## config.mk

```make
export PLATFORM = ihp-sg13g2
export DESIGN_NAME = sdram_arb
export DESIGN_NICKNAME = d
export VERILOG_FILES = /design/src/rtl/sdram_arb.sv
export SDC_FILE = /design/constraint.sdc
export NUM_CORES = 1
export LEC_CHECK = 0
export BUFFER_PORTS_ARGS = -buffer_cell sg13g2_buf_2
export CELL_PAD_IN_SITES_DETAIL_PLACEMENT = 0
export CELL_PAD_IN_SITES_GLOBAL_PLACEMENT = 2
export CORE_UTILIZATION = 31
export DETAILED_ROUTE_END_ITERATION = 16
export PLACE_DENSITY_LB_ADDON = 0.1
export REMOVE_ABC_BUFFERS = 1
export SYNTH_ARGS = -nofsm -noshare
export SYNTH_HDL_FRONTEND = slang
export SYNTH_SLANG_ARGS = --single-unit
```

## constraint.sdc

```tcl
create_clock -name clock -period 1.88 [get_ports clock]
set_input_delay 0.376 -clock clock [delete_from_list [all_inputs] [get_ports clock]]
set_output_delay 0.376 -clock clock [all_outputs]
set_load 0.01 [all_outputs]
```

## src/rtl/sdram_arb.sv

```systemverilog
// sdram_arb: registered request/acknowledge scheduler in front of the SDRAM controller.
// Keeps one command in flight and forces refresh to the front once RMAX credits are owed.
//
// state | meaning
// IDLE  | sample requests, register the winner
// CMD   | one-cycle strobe to the controller
// WAIT  | count down until the access completes
// DONE  | pulse the owner's ack (read data captured on entry)

module sdram_arb #(
    parameter int AW   = 24,
    parameter int TCMD = 8,
    parameter int TREF = 250,
    parameter int RMAX = 4
) (
    input  logic          clock,
    input  logic          reset,

    input  logic          iniReq,
    input  logic [AW-1:0] iniA,
    input  logic [7:0]    iniD,
    output logic          iniAck,

    input  logic          dlReq,
    input  logic [AW-1:0] dlA,
    input  logic [7:0]    dlD,
    output logic          dlAck,

    input  logic          cpuRd,
    input  logic          cpuWr,
    input  logic [AW-1:0] cpuA,
    input  logic [7:0]    cpuD,
    output logic [7:0]    cpuQ,
    output logic          cpuAck,

    output logic          sdrRd,
    output logic          sdrWr,
    output logic          sdrRf,
    output logic [AW-1:0] sdrA,
    output logic [15:0]   sdrD,
    input  logic [15:0]   sdrQ,

    output logic          busy
);

    localparam int CW = $clog2(TCMD);
    localparam int RW = $clog2(TREF);

    typedef enum logic [1:0] {
        S_IDLE,
        S_CMD,
        S_WAIT,
        S_DONE
    } state_t;

    typedef enum logic [2:0] {
        OP_NONE,
        OP_RF,
        OP_INI,
        OP_DL,
        OP_CWR,
        OP_CRD
    } op_t;

    state_t        r_state;
    state_t        w_state_nxt;
    op_t           r_op;
    op_t           w_gnt;
    logic [CW-1:0] r_cnt;
    logic [CW-1:0] w_cnt_nxt;
    logic [RW-1:0] r_ivl;
    logic [2:0]    r_pend;
    logic [AW-1:0] r_a;
    logic [7:0]    r_d;
    logic [7:0]    r_cpuq;
    logic          w_grant;
    logic          w_wrap;
    logic          w_ref_take;
    logic          w_unused;

    // Only the low byte of the controller data carries machine data.
    assign w_unused = ^sdrQ[15:8];

    always_comb begin
        w_gnt = OP_NONE;
        if (r_pend >= 3'(RMAX))
            w_gnt = OP_RF;
        else if (iniReq)
            w_gnt = OP_INI;
        else if (dlReq)
            w_gnt = OP_DL;
        else if (cpuWr)
            w_gnt = OP_CWR;
        else if (cpuRd)
            w_gnt = OP_CRD;
        else if (r_pend != 3'd0)
            w_gnt = OP_RF;
    end

    assign w_grant    = (r_state == S_IDLE) && (w_gnt != OP_NONE);
    assign w_wrap     = (r_ivl == RW'(TREF - 1));
    assign w_ref_take = w_grant && (w_gnt == OP_RF);

    always_comb begin
        w_state_nxt = r_state;
        w_cnt_nxt   = r_cnt;
        case (r_state)
            S_IDLE: begin
                if (w_grant) begin
                    w_state_nxt = S_CMD;
                    w_cnt_nxt   = CW'(TCMD - 1);
                end
            end
            S_CMD: begin
                w_state_nxt = S_WAIT;
                w_cnt_nxt   = r_cnt - 1'b1;
            end
            S_WAIT: begin
                if (r_cnt == '0)
                    w_state_nxt = S_DONE;
                else
                    w_cnt_nxt = r_cnt - 1'b1;
            end
            S_DONE: begin
                w_state_nxt = S_IDLE;
            end
            default: begin
                w_state_nxt = S_IDLE;
            end
        endcase
    end

    always_ff @(posedge clock or negedge reset) begin
        if (!reset)
            r_state <= S_IDLE;
        else
            r_state <= w_state_nxt;
    end

    always_ff @(posedge clock or negedge reset) begin
        if (!reset) begin
            r_cnt <= '0;
            r_op  <= OP_NONE;
            r_a   <= '0;
            r_d   <= '0;
        end else begin
            r_cnt <= w_cnt_nxt;
            if (w_grant) begin
                r_op <= w_gnt;
                // A refresh leaves the address/data bus where the last access put it.
                case (w_gnt)
                    OP_INI: begin
                        r_a <= iniA;
                        r_d <= iniD;
                    end
                    OP_DL: begin
                        r_a <= dlA;
                        r_d <= dlD;
                    end
                    OP_CWR, OP_CRD: begin
                        r_a <= cpuA;
                        r_d <= cpuD;
                    end
                    default: begin
                    end
                endcase
            end
        end
    end

    always_ff @(posedge clock or negedge reset) begin
        if (!reset)
            r_cpuq <= '0;
        else if (r_state == S_WAIT && r_cnt == '0 && r_op == OP_CRD)
            r_cpuq <= sdrQ[7:0];
    end

    // A credit earned in the same cycle a refresh is granted cancels out.
    always_ff @(posedge clock or negedge reset) begin
        if (!reset) begin
            r_ivl  <= '0;
            r_pend <= '0;
        end else begin
            r_ivl <= w_wrap ? '0 : r_ivl + 1'b1;
            if (w_wrap && !w_ref_take) begin
                if (r_pend != 3'd7)
                    r_pend <= r_pend + 1'b1;
            end else if (w_ref_take && !w_wrap) begin
                r_pend <= r_pend - 1'b1;
            end
        end
    end

    assign sdrRd  = (r_state == S_CMD)  && (r_op == OP_CRD);
    assign sdrWr  = (r_state == S_CMD)  && (r_op == OP_INI || r_op == OP_DL || r_op == OP_CWR);
    assign sdrRf  = (r_state == S_CMD)  && (r_op == OP_RF);
    assign iniAck = (r_state == S_DONE) && (r_op == OP_INI);
    assign dlAck  = (r_state == S_DONE) && (r_op == OP_DL);
    assign cpuAck = (r_state == S_DONE) && (r_op == OP_CWR || r_op == OP_CRD);
    assign busy   = (r_state != S_IDLE);
    assign sdrA   = r_a;
    assign sdrD   = {8'd0, r_d};
    assign cpuQ   = r_cpuq;

endmodule

```

Yosys cells after proc, flatten, opt, wreduce, memory -nomap -nowiden

Cells that the tools add are included.

Multiplexer cells: 18
Reductions and logical operators: 30
Add/sub/neg operators: 4
Magnitude comparators: 1
Equal/unequal tests: 19

Operators by type and width:

| cell                  | number |
|---|---|
| $pmux W24 S3          | 1 |
| $mux W3               | 10 |
| $pmux W8 S3           | 1 |
| $eq A3 B2 Y1 const B  | 4 |
| $eq A3 B3 Y1 const B  | 4 |
| $logic_and A1 B1 Y1   | 12 |
| $reduce_bool A3 Y1    | 4 |
| $pmux W3 S3           | 1 |
| $add A8 B1 Y8 const B | 1 |
| $eq A8 B8 Y1 const B  | 1 |
| $mux W8               | 1 |
| $pmux W2 S4           | 1 |
| $eq A3 B1 Y1 const B  | 2 |
| $ne A2 B2 Y1 const B  | 3 |
| $reduce_and A2 Y1     | 3 |
| $sub A3 B1 Y3 const B | 2 |
| $eq A2 B2 Y1 const B  | 2 |
| $mux W2               | 2 |
| $reduce_bool A2 Y1    | 2 |
| $add A3 B1 Y3 const B | 1 |
| $ge A3 B3 Y1 const B  | 1 |
| $logic_not A3 Y1      | 1 |
| $logic_or A1 B1 Y1    | 3 |
| $ne A3 B3 Y1 const B  | 1 |
| 7 further kinds       | 8 |

Input bits: 118
Register bits: 59
Word-level logic and storage cells: 80
Output and inout port bits: 55

Depth between registers and ports, before layout

Gate-level depths: netlist of the first run.

Word-level depth: 14
Depth in mapped cells: 8
Mapped depth without buffers: 6

Worst setup path before layout of the first run

Ideal clock, no wire load.

Path kind: input to register
Start point: input cpuWr
End point: register r_d[2]
Path buffers: 2
Setup slack: 541 ps
Required time: 1758 ps
Stages: 6
Setup time: 122 ps
Arrival: 1217 ps
Cells stage by stage: nor4_1 -> inv_1 -> nand2b_1 -> buf_2 -> buf_8 -> mux2_1

Word-level cells in the longest chain between the ends: 8
Elaborated cells between the ends (all ways): 14
Classes of those cells: eq/ne (4); mux (5); reduce/logical (5)

Ends and longest elaborated chain:

| item                                | RTL line | source |
|---|---|---|
| start, declared                     | 30       | `input logic cpuWr,` |
| $mux W3 (*)                         | 92       | `else if (cpuWr)` |
| $mux W3 (*)                         | 90       | `else if (dlReq)` |
| $mux W3 (*)                         | 88       | `else if (iniReq)` |
| $mux W3 (*)                         | 86       | `if (r_pend >= 3'(RMAX))` |
| $eq A3 B3 Y1                        | 151      | `case (w_gnt)` |
| $reduce_or A2 Y1                    | 151      |  |
| $reduce_bool A3 Y1 (no source line) | n/a      |  |
| $reduce_and A2 Y1 (no source line)  | n/a      |  |
| end signal, assigned                | 154      | `r_d <= iniD;` |
| end signal, assigned                | 158      | `r_d <= dlD;` |
| end signal, assigned                | 162      | `r_d <= cpuD;` |
| end, declared                       | 74       | `logic [7:0] r_d;` |

Every way passes the cells marked *; elsewhere a longest branch is shown, timed or not.
A chain may end at the register's enable or synchronous reset.

Final worst setup path of the first run

Start point: register r_state[1]
End point: output busy

Word-level cells in the longest chain between the ends: 1

Ends and longest elaborated chain:

| item                   | RTL line | source |
|---|---|---|
| start, declared        | 65       | `state_t r_state;` |
| start signal, assigned | 137      | `r_state <= w_state_nxt;` |
| $reduce_bool A2 Y1     | 200      | `assign busy = (r_state != S_IDLE);` |
| end, declared          | 43       | `output logic busy` |

No other way between the ends.

==> metrics.txt, run 1 <==
synth cell count leaders=dfrbpq_1, o21ai_1, inv_1; CTS Sinks=59; effective utilization at floorplan=0.315; #FFs+latches synth=59; CTS tree=built; P_sw=541 uW; Synth top area share=0.492; pin count of the biggest net entering global routing=17; Placer Congestion=0.559; status=finished with violations; area grow syn2layout=32.0%; Antenna Cells=0; share of layout cells above drive strength 1=0.327; critical setup path kind=reg2out; Iter 0 DRT Violations=89; Port-buffer cells=156; WHS=roughly 0.24 ns; Cell Int Power=2.58 mW; Post-CTS Setup Repair Bufs=0; violated checks=max-fanout violations; clock skew=0.00537 ns; post-route ant nets=0; Max-Cap Viols=0; Avg Synthesized Cell Area=16.8 sq um; Setup Total Neg Slack=0 ns; Die W=173 um; ys flop type=dfrbpq_1; tapcell count=0; Nets=659; Clk Latency, worst-skew pair=0.33 ns; initial antenna violation count=0; r2r setup slk=0.49 ns; Leak=around 720 nW; WL Metal4=166 um; Placed Cells=522; top-count cell post-synth=dfrbpq_1; Via Count=2922; die area=just under 0.03 sq mm; pre-CTS setup slack=0.349 ns; final setup fails=0; Seq pwr share=0.572; final hold violation count=0; final core utilization=0.416; Final Cell Area=0.00776 sq mm; share of the clock period used by the worst path=0.775; number of detailed-route iterations in the first pass=4; Final HPWL DP=12000 um; setup slack after layout=0.422 ns; WL per Instance=26.5 um; vias in the first global route=3201; Worst Hold Class=in2reg; Clk pwr share=0.324; post-cts sizing count=0; Hold-fix buffers, CTS=0; Clk pin slew, worst setup/hold paths=about 0.030 ns; Clk Tree Root Cell=buf_4; first-pass GRT wire length=21100 um; Ports=173; PnR Total Power=between 3 and 4 mW; fin crit period=around 1.5 ns; synthesized cell area=0.00588 sq mm; Sw Ratio=0.173; Row Count=36; max-slew violations=0; maximum root-to-sink buffer count=2; CP startpoint kind=flop; logic gate share of total power=0.104; total track usage=0.0642; total CTS buffers=17; Placed Area=roughly 0.0073 sq mm; synth warn=1; biggest area consumer among synthesized cells=dfrbpq_1; H-Tree Depth=4; Finished Layout Cells=544; Worst Path Arrival=1.08 ns; RSZ-0062 raised after global routing=no; Power Density=402 mW/mm^2; max-fanout violation count=1; Metal3 routed WL=between 6000 and 7000 um; Required @ worst endpoint=about 1.5 ns; peak supply drop=6.71 mV; Worst Max-Slew Pin Slew=0.306 ns; residual DRC count=0; via/cell ratio=5.37; Seq/Total Area, Yosys=0.492; routed wire length=approximately 14000 um; Post-Syn Instances=351; CORE AREA=0.0187 sq mm; die height=173 um; Distinct cells, synth=30; crit end category=primary output; Rel. slew slack=0.878; Max Fanout on Critical Path=8; Synth area leaders=dfrbpq_1, mux2_1, o21ai_1; Metal2 Wirelength=just over 8000 um; Fmax achieved=between 0.6 and 0.7 GHz; gr ovfl total=0
==> layout make-up <==
class / instances / area, sq um
Multi-Input combinational cell: 211 / 2420
Sequential cell: 59 / 2890
Clock inverter: 5 / 27.2
Tie cell: 8 / 58.1
Clock buffer: 17 / 392
Fill cell: 1192 / 10900
Timing Repair Buffer: 197 / 1720
Inverter: 47 / 256
==> final timing paths <==
check	start	end	cells after the start
min	sdrQ[1]	cpuQ[1]	2
max	r_state[1]	busy	3
max reg2reg	r_state[1]	sdrA[3]	5
max in group asynchronous	reset	r_op[1]	3
min in group asynchronous	reset	r_d[5]	1
min reg2reg	r_ivl[0]	r_ivl[0]	1
==> power by group through the flow <==
stage               sequential [mW]  combinational (mW)  clock [mW]
floorplan                      1.81               0.115           0
global placement               1.80               0.332           0
detailed placement             1.80               0.332           0
CTS                            1.79               0.332        1.04
global route                   1.79               0.359        1.10
finish                         1.79               0.325        1.01
==> placed cells by master, fill, tap and decap left out, types with 2 or more instances in the layout <==
cell type,n
nand4_1,4
buf_8,16
buf_2,160
inv_1,52
buf_1,37
nand3_1,4
nand2_1,9
xor2_1,4
mux2_1,40
nand2b_1,4
or2_1,3
and4_1,3
dfrbpq_1,59
xnor2_1,5
a22oi_1,38
and2_1,4
nor4_1,2
o21ai_1,50
nor2b_1,6
nor2_1,13
a21oi_1,7
nor3_1,8
tielo,8
==> sequential cells by signal, indices dropped and copies added (netlist names) <==
signal	cells
sdrA	24
cpuQ	8
r_d	8
r_ivl	8
r_cnt	3
r_op	3
r_pend	3
r_state	2
==> worst max-delay path, stage by stage, from the launching register on <==
cell and delay (ns):
dfrbpq_1 0.24, nor2_1 0.19, inv_1 0.19, buf_2 0.13
==> metal layers <==
metal / vias to the layer above / part of all wire / global-route usage
Metal5: - / 0 / 0
Metal4: 0 / 0.012 / 0
Metal3: 22 / 0.43 / 0.102
Metal2: 1266 / 0.56 / 0.161
Metal1: 1634 / - / -
==> cells by family after synthesis <==
group           after synthesis  synth area share
flops                        59             0.492
other cells                   1           0.00123
simple gates                 65             0.103
mux                          40             0.123
compound gates               97             0.163
xor+xnor                      9            0.0222
buf+inv                      80            0.0957
No activity file was read; power rests on OpenSTA's default activity.
==> run 2: changes to the inputs <==
CORE_UTILIZATION = 26   (was 31)
clock period = 1.2 ns   (was 1.88 ns; I/O delays follow)
==> run 2 against run 1 <==
  * The flow still finishes with violations (max-fanout violations)
  * Worst hold slack lost 0.089 ns
  * Power up 96%
  * Count of clock-buffer cells in the layout is the same
  * Sequential power increased by 56%
  * Critical path depth grew 1
  * Final area rose by 11%
  * Flip-flop and latch count did not move
  * Sequential share of layout area is 3.6 points lower
==> metrics.txt, run 2 (synthesis gave the netlist of run 1 again) <==
via/cell ratio=5.25; maximum root-to-sink buffer count=2; number of detailed-route iterations in the first pass=4; Ports=roughly 170; Die W=185 um; vias in the first global route=3305; WL per Instance=26.8 um; residual DRC count=0; total CTS buffers=17; CORE AREA=0.0221 sq mm; Row Count=39; Max stage delay cell, worst path=dfrbpq_1; Nets=just under 700; Largest register FFs=24; commonest non-fill, non-tap cell in the layout=buf_2; Via Count=2999; Worst Max-Slew Pin Slew=0.222 ns; area grow syn2layout=46.4%; Setup Total Neg Slack=0 ns; Leak=905 nW; cell breakdown of the critical path=nand2b_2, o21ai_1, and2_1, buf_2; routed wire length=15300 um; Required @ worst endpoint=0.96 ns; tapcell count=0; Clk Tree Root Cell=buf_8; max-fanout violation count=1; violated checks=max-fanout violations; Placer Congestion=0.556; critical setup path kind=reg2out; first-pass GRT wire length=22600 um; max-slew violations=0; H-Tree Depth=4; die area=about 0.034 sq mm; Worst Hold Class=in2reg; gr ovfl total=0; final setup fails=0; most frequent cells in the layout=buf_2, dfrbpq_1, inv_1; CTS Sinks=59; Filler Cell Count=1400; final hold violation count=0; clock skew=roughly 0.008 ns; Antenna Cells=0; die height=185 um; effective utilization at floorplan=0.266; fin crit period=1.15 ns; crit-path max cell delay=0.20 ns; Worst Path Arrival=0.91 ns; Fmax achieved=0.870 GHz; share of the clock period used by the worst path=0.958; Hold-fix buffers, CTS=0; peak supply drop=29.4 mV; Max-Cap Viols=0; Clk pin slew, worst setup/hold paths=about 0.03 ns; Port-buffer cells=156; Final HPWL DP=12700 um; Power Density=between 700 and 800 mW/mm^2; share of layout cells above drive strength 1=0.366; post-route ant nets=0; Placed Cells=548; Finished Layout Cells=571; pin count of the biggest net entering global routing=17; crit end category=primary output; Clk Latency, worst-skew pair=0.29 ns; Rel. slew slack=0.911; CTS tree=built; status=finished with violations; RSZ-0062 raised after global routing=yes; Iter 0 DRT Violations=94; Max Fanout on Critical Path=4; total track usage=0.0594; CP startpoint kind=flop; initial antenna violation count=0
run 2: cell count changes in the layout (fill, tap and decap cells not counted), moves of 2 or more:
cell / delta
nand2b_2: +2
nor2_1: -2
buf_16: +16
nand2b_1: -2
buf_2: +4
nor2b_1: -2
buf_1: +7
nor2b_2: +2
nor2_2: +2
run 2: what timing repair did:
action                                  in CTS  in global routing
gates resized for setup                      1                 10
pin swaps                                    0                  1
endpoints found under the setup margin       3                  7
setup buffers                                1                  0
run 2: per-stage QoR:
stage	area [sq um]	setup WS [ns]	power, mW	hold slack (ns)	util
floorplan	5620	-0.970	3.02	0.281	-
global placement	7780	-0.0213	3.40	0.308	0.353
detailed placement	7780	-0.0329	3.40	0.309	0.353
CTS	8570	-0.0137	6.21	0.127	0.388
global route	8610	-0.0138	6.35	0.116	0.390
finish	8610	0.0509	6.13	0.147	0.390
run 2: worst max-delay path, delay by kind of cell, from the launching register on:
| kind | cells | cell delay, ns |
|---|---|---|
| buffers and inverters | 1 | 0.08 |
| flip-flops | 1 | 0.20 |
| AND/OR/NAND/NOR | 2 | 0.25 |
| AO/OA/AOI/OAI | 1 | 0.09 |
run 2: routing by layer:
metal / up-vias / GRT usage / routed length [um] / share of wire
Metal4: 0 / 0 / 41 / 0.0027
Metal5: - / 0 / 0 / 0
Metal3: 14 / 0.0908 / 6210 / 0.41
Metal1: 1688 / - / - / -
Metal2: 1297 / 0.153 / 9040 / 0.59
run 2: path summary, 6_finish.rpt:
check | start | to | slack [ns] | cells past startpoint
hold reg to reg | sdrA[13] | sdrA[13] | 0.31 | 1
setup reg to reg | r_ivl[3] | r_pend[1] | 0.09 | 6
max in group asynchronous | reset | r_ivl[2] | 0.68 | 3
setup / recovery | r_op[1] | sdrWr | 0.05 | 4
min in group asynchronous | reset | sdrA[3] | 0.23 | 1
hold / removal | sdrQ[3] | cpuQ[3] | 0.15 | 2
run 2: cell type report:
class | count | area, sq um | area share
sequential | 59 | 2890 | 0.336
multi-input combinational | 211 | 2460 | 0.286
timing repair buffer | 224 | 2170 | 0.252
clock buffer | 17 | 749 | 0.0870
inverter | 47 | 258 | 0.0299
tie | 8 | 58.1 | 0.00674
clock inverter | 5 | 27.2 | 0.00316
run 2: power by group:
| part | internal, mW | switching [mW] |
|---|---|---|
| combinational | 0.322 | 0.250 |
| sequential | 2.76 | 0.0387 |
| clock | 2.00 | 0.756 |
| total | 5.08 | 1.04 |
==> run 3: changes to the inputs <==
CORE_UTILIZATION = 29   (was 26)
SETUP_SLACK_MARGIN = 0.4   (was default)
SKIP_CTS_REPAIR_TIMING = 1   (was default)
clock period = 1.3 ns   (was 1.2 ns; I/O delays follow)
==> run 3 against run 2 <==
  * The flow still finishes with violations (max-fanout violations)
  * Non-clock buffer count up 23
  * Global-route usage rose by 0.47 points
  * Clock skew down 0.0024 ns
  * Clock power decreased by 8.3%
  * Via count increased by 2.3%
  * Register-to-register slack improved by 0.11 ns
  * Final cell count rose by 4.0%
  * Flip-flop and latch count is the same
  * Critical path type unchanged
==> metrics.txt, run 3 (synthesis gave the netlist of run 1 again) <==
CTS tree=built; pin count of the biggest net entering global routing=17; Fmax achieved=approximately 0.84 GHz; max-slew violations=0; Filler Cell Count=1208; CORE AREA=0.0199 sq mm; final hold violation count=0; Worst Max-Slew Pin Slew=0.210 ns; Clk pin slew, worst setup/hold paths=0.03 ns; tapcell count=0; Max Fanout on Critical Path=4; vias in the first global route=3235; violated checks=max-fanout violations; routed wire length=15400 um; Iter 0 DRT Violations=146; Worst Path Arrival=0.93 ns; peak supply drop=14.7 mV; gr ovfl total=0; final core utilization=0.461; Worst Hold Class=in2reg; Placed Area=0.00758 sq mm; Nets=about 700; commonest non-fill, non-tap cell in the layout=buf_2; pre-CTS setup slack=0.00497 ns; die area=0.0315 sq mm; Metal2 Wirelength=8940 um; max-fanout violation count=1; CTS Sinks=59; Placer Congestion=0.563; Clk Latency, worst-skew pair=0.29 ns; total track usage=0.0641; highest routed layer=Metal4; crit end category=primary output; Leak=744 nW; r2r setup slk=0.20 ns; via/cell ratio=5.16; effective utilization at floorplan=0.296; post-route ant nets=0; area grow syn2layout=55.7%; number of detailed-route iterations in the first pass=4; CP startpoint kind=flop; residual DRC count=0; die height=~180 um; Final HPWL DP=12500 um; Via Count=3068; status=finished with violations; fin crit period=1.19 ns; maximum root-to-sink buffer count=2; Placed Cells=534; cell breakdown of the critical path=buf_8, nor2b_2, nand2_2, nor3_2, buf_2; initial antenna violation count=0; Power Density=around 620 mW/mm^2; WL Metal4=41 um; share of the clock period used by the worst path=0.913; Clk Tree Root Cell=buf_8; Finished Layout Cells=594; Die W=177 um; Ports=173; Row Count=37; CP Buf/Inv Count=2; share of layout cells above drive strength 1=0.429; sequential cell area=0.00291 sq mm; WL per Instance=25.9 um; Max-Cap Viols=0; Port-buffer cells=about 160; Max stage delay cell, worst path=dfrbpq_2; Largest register FFs=24; RSZ-0062 raised after global routing=yes; Multi-input gate area=0.00253 sq mm; total CTS buffers=17; Final Cell Area=0.00915 sq mm; Antenna Cells=0; critical setup path kind=reg2out; H-Tree Depth=4; clock skew=0.00561 ns; Required @ worst endpoint=approximately 1.0 ns; first-pass GRT wire length=22400 um; crit-path max cell delay=~0.20 ns; Metal3 routed WL=6400 um; final setup fails=0; most frequent cells in the layout=buf_2, inv_1, o21ai_1; setup slack after layout=0.113 ns; Rel. slew slack=0.916; CP delay by family, top=simple AND/OR/NAND/NOR gates
run 3: final timing paths:
check                      startpoint        end  cells past startpoint
setup / recovery           r_state[0]      sdrRf                      5
hold / removal                sdrQ[4]    cpuQ[4]                      2
setup reg to reg             r_ivl[5]  r_pend[0]                      6
hold reg to reg              sdrA[21]   sdrA[21]                      1
max in group asynchronous       reset   sdrA[15]                      3
min in group asynchronous       reset    cpuQ[0]                      1
run 3: report_power, final:
group          switching (mW)  internal [mW]
clock                   0.686           1.85
combinational           0.234          0.314
sequential             0.0361           2.55
total                   0.956           4.71
run 3: through the flow:
| step | power [mW] | hold WS, ns | setup TNS, ns |
|---|---|---|---|
| final | 5.67 | 0.162 | 0 |
| after global routing | 5.87 | 0.138 | 0 |
| after CTS | 5.68 | 0.152 | -0.570 |
| after detailed placement | 3.12 | 0.308 | 0 |
| after global placement | 3.12 | 0.304 | 0 |
| after floorplan | 2.79 | 0.281 | -28.52 |
run 3: final cells by class:
| type | count | area share |
|---|---|---|
| repair buffers | 247 | 0.286 |
| multi-input cells | 211 | 0.276 |
| clock buffers | 17 | 0.0819 |
| clock inverters | 5 | 0.00297 |
| inverters | 47 | 0.0285 |
| tie cells | 8 | 0.00634 |
| flip-flops and latches | 59 | 0.318 |
run 3: routing by layer:
metal,vias to the layer above,GRT usage
Metal5,-,0
Metal4,0,0
Metal2,1318,0.165
Metal1,1735,-
Metal3,15,0.0985
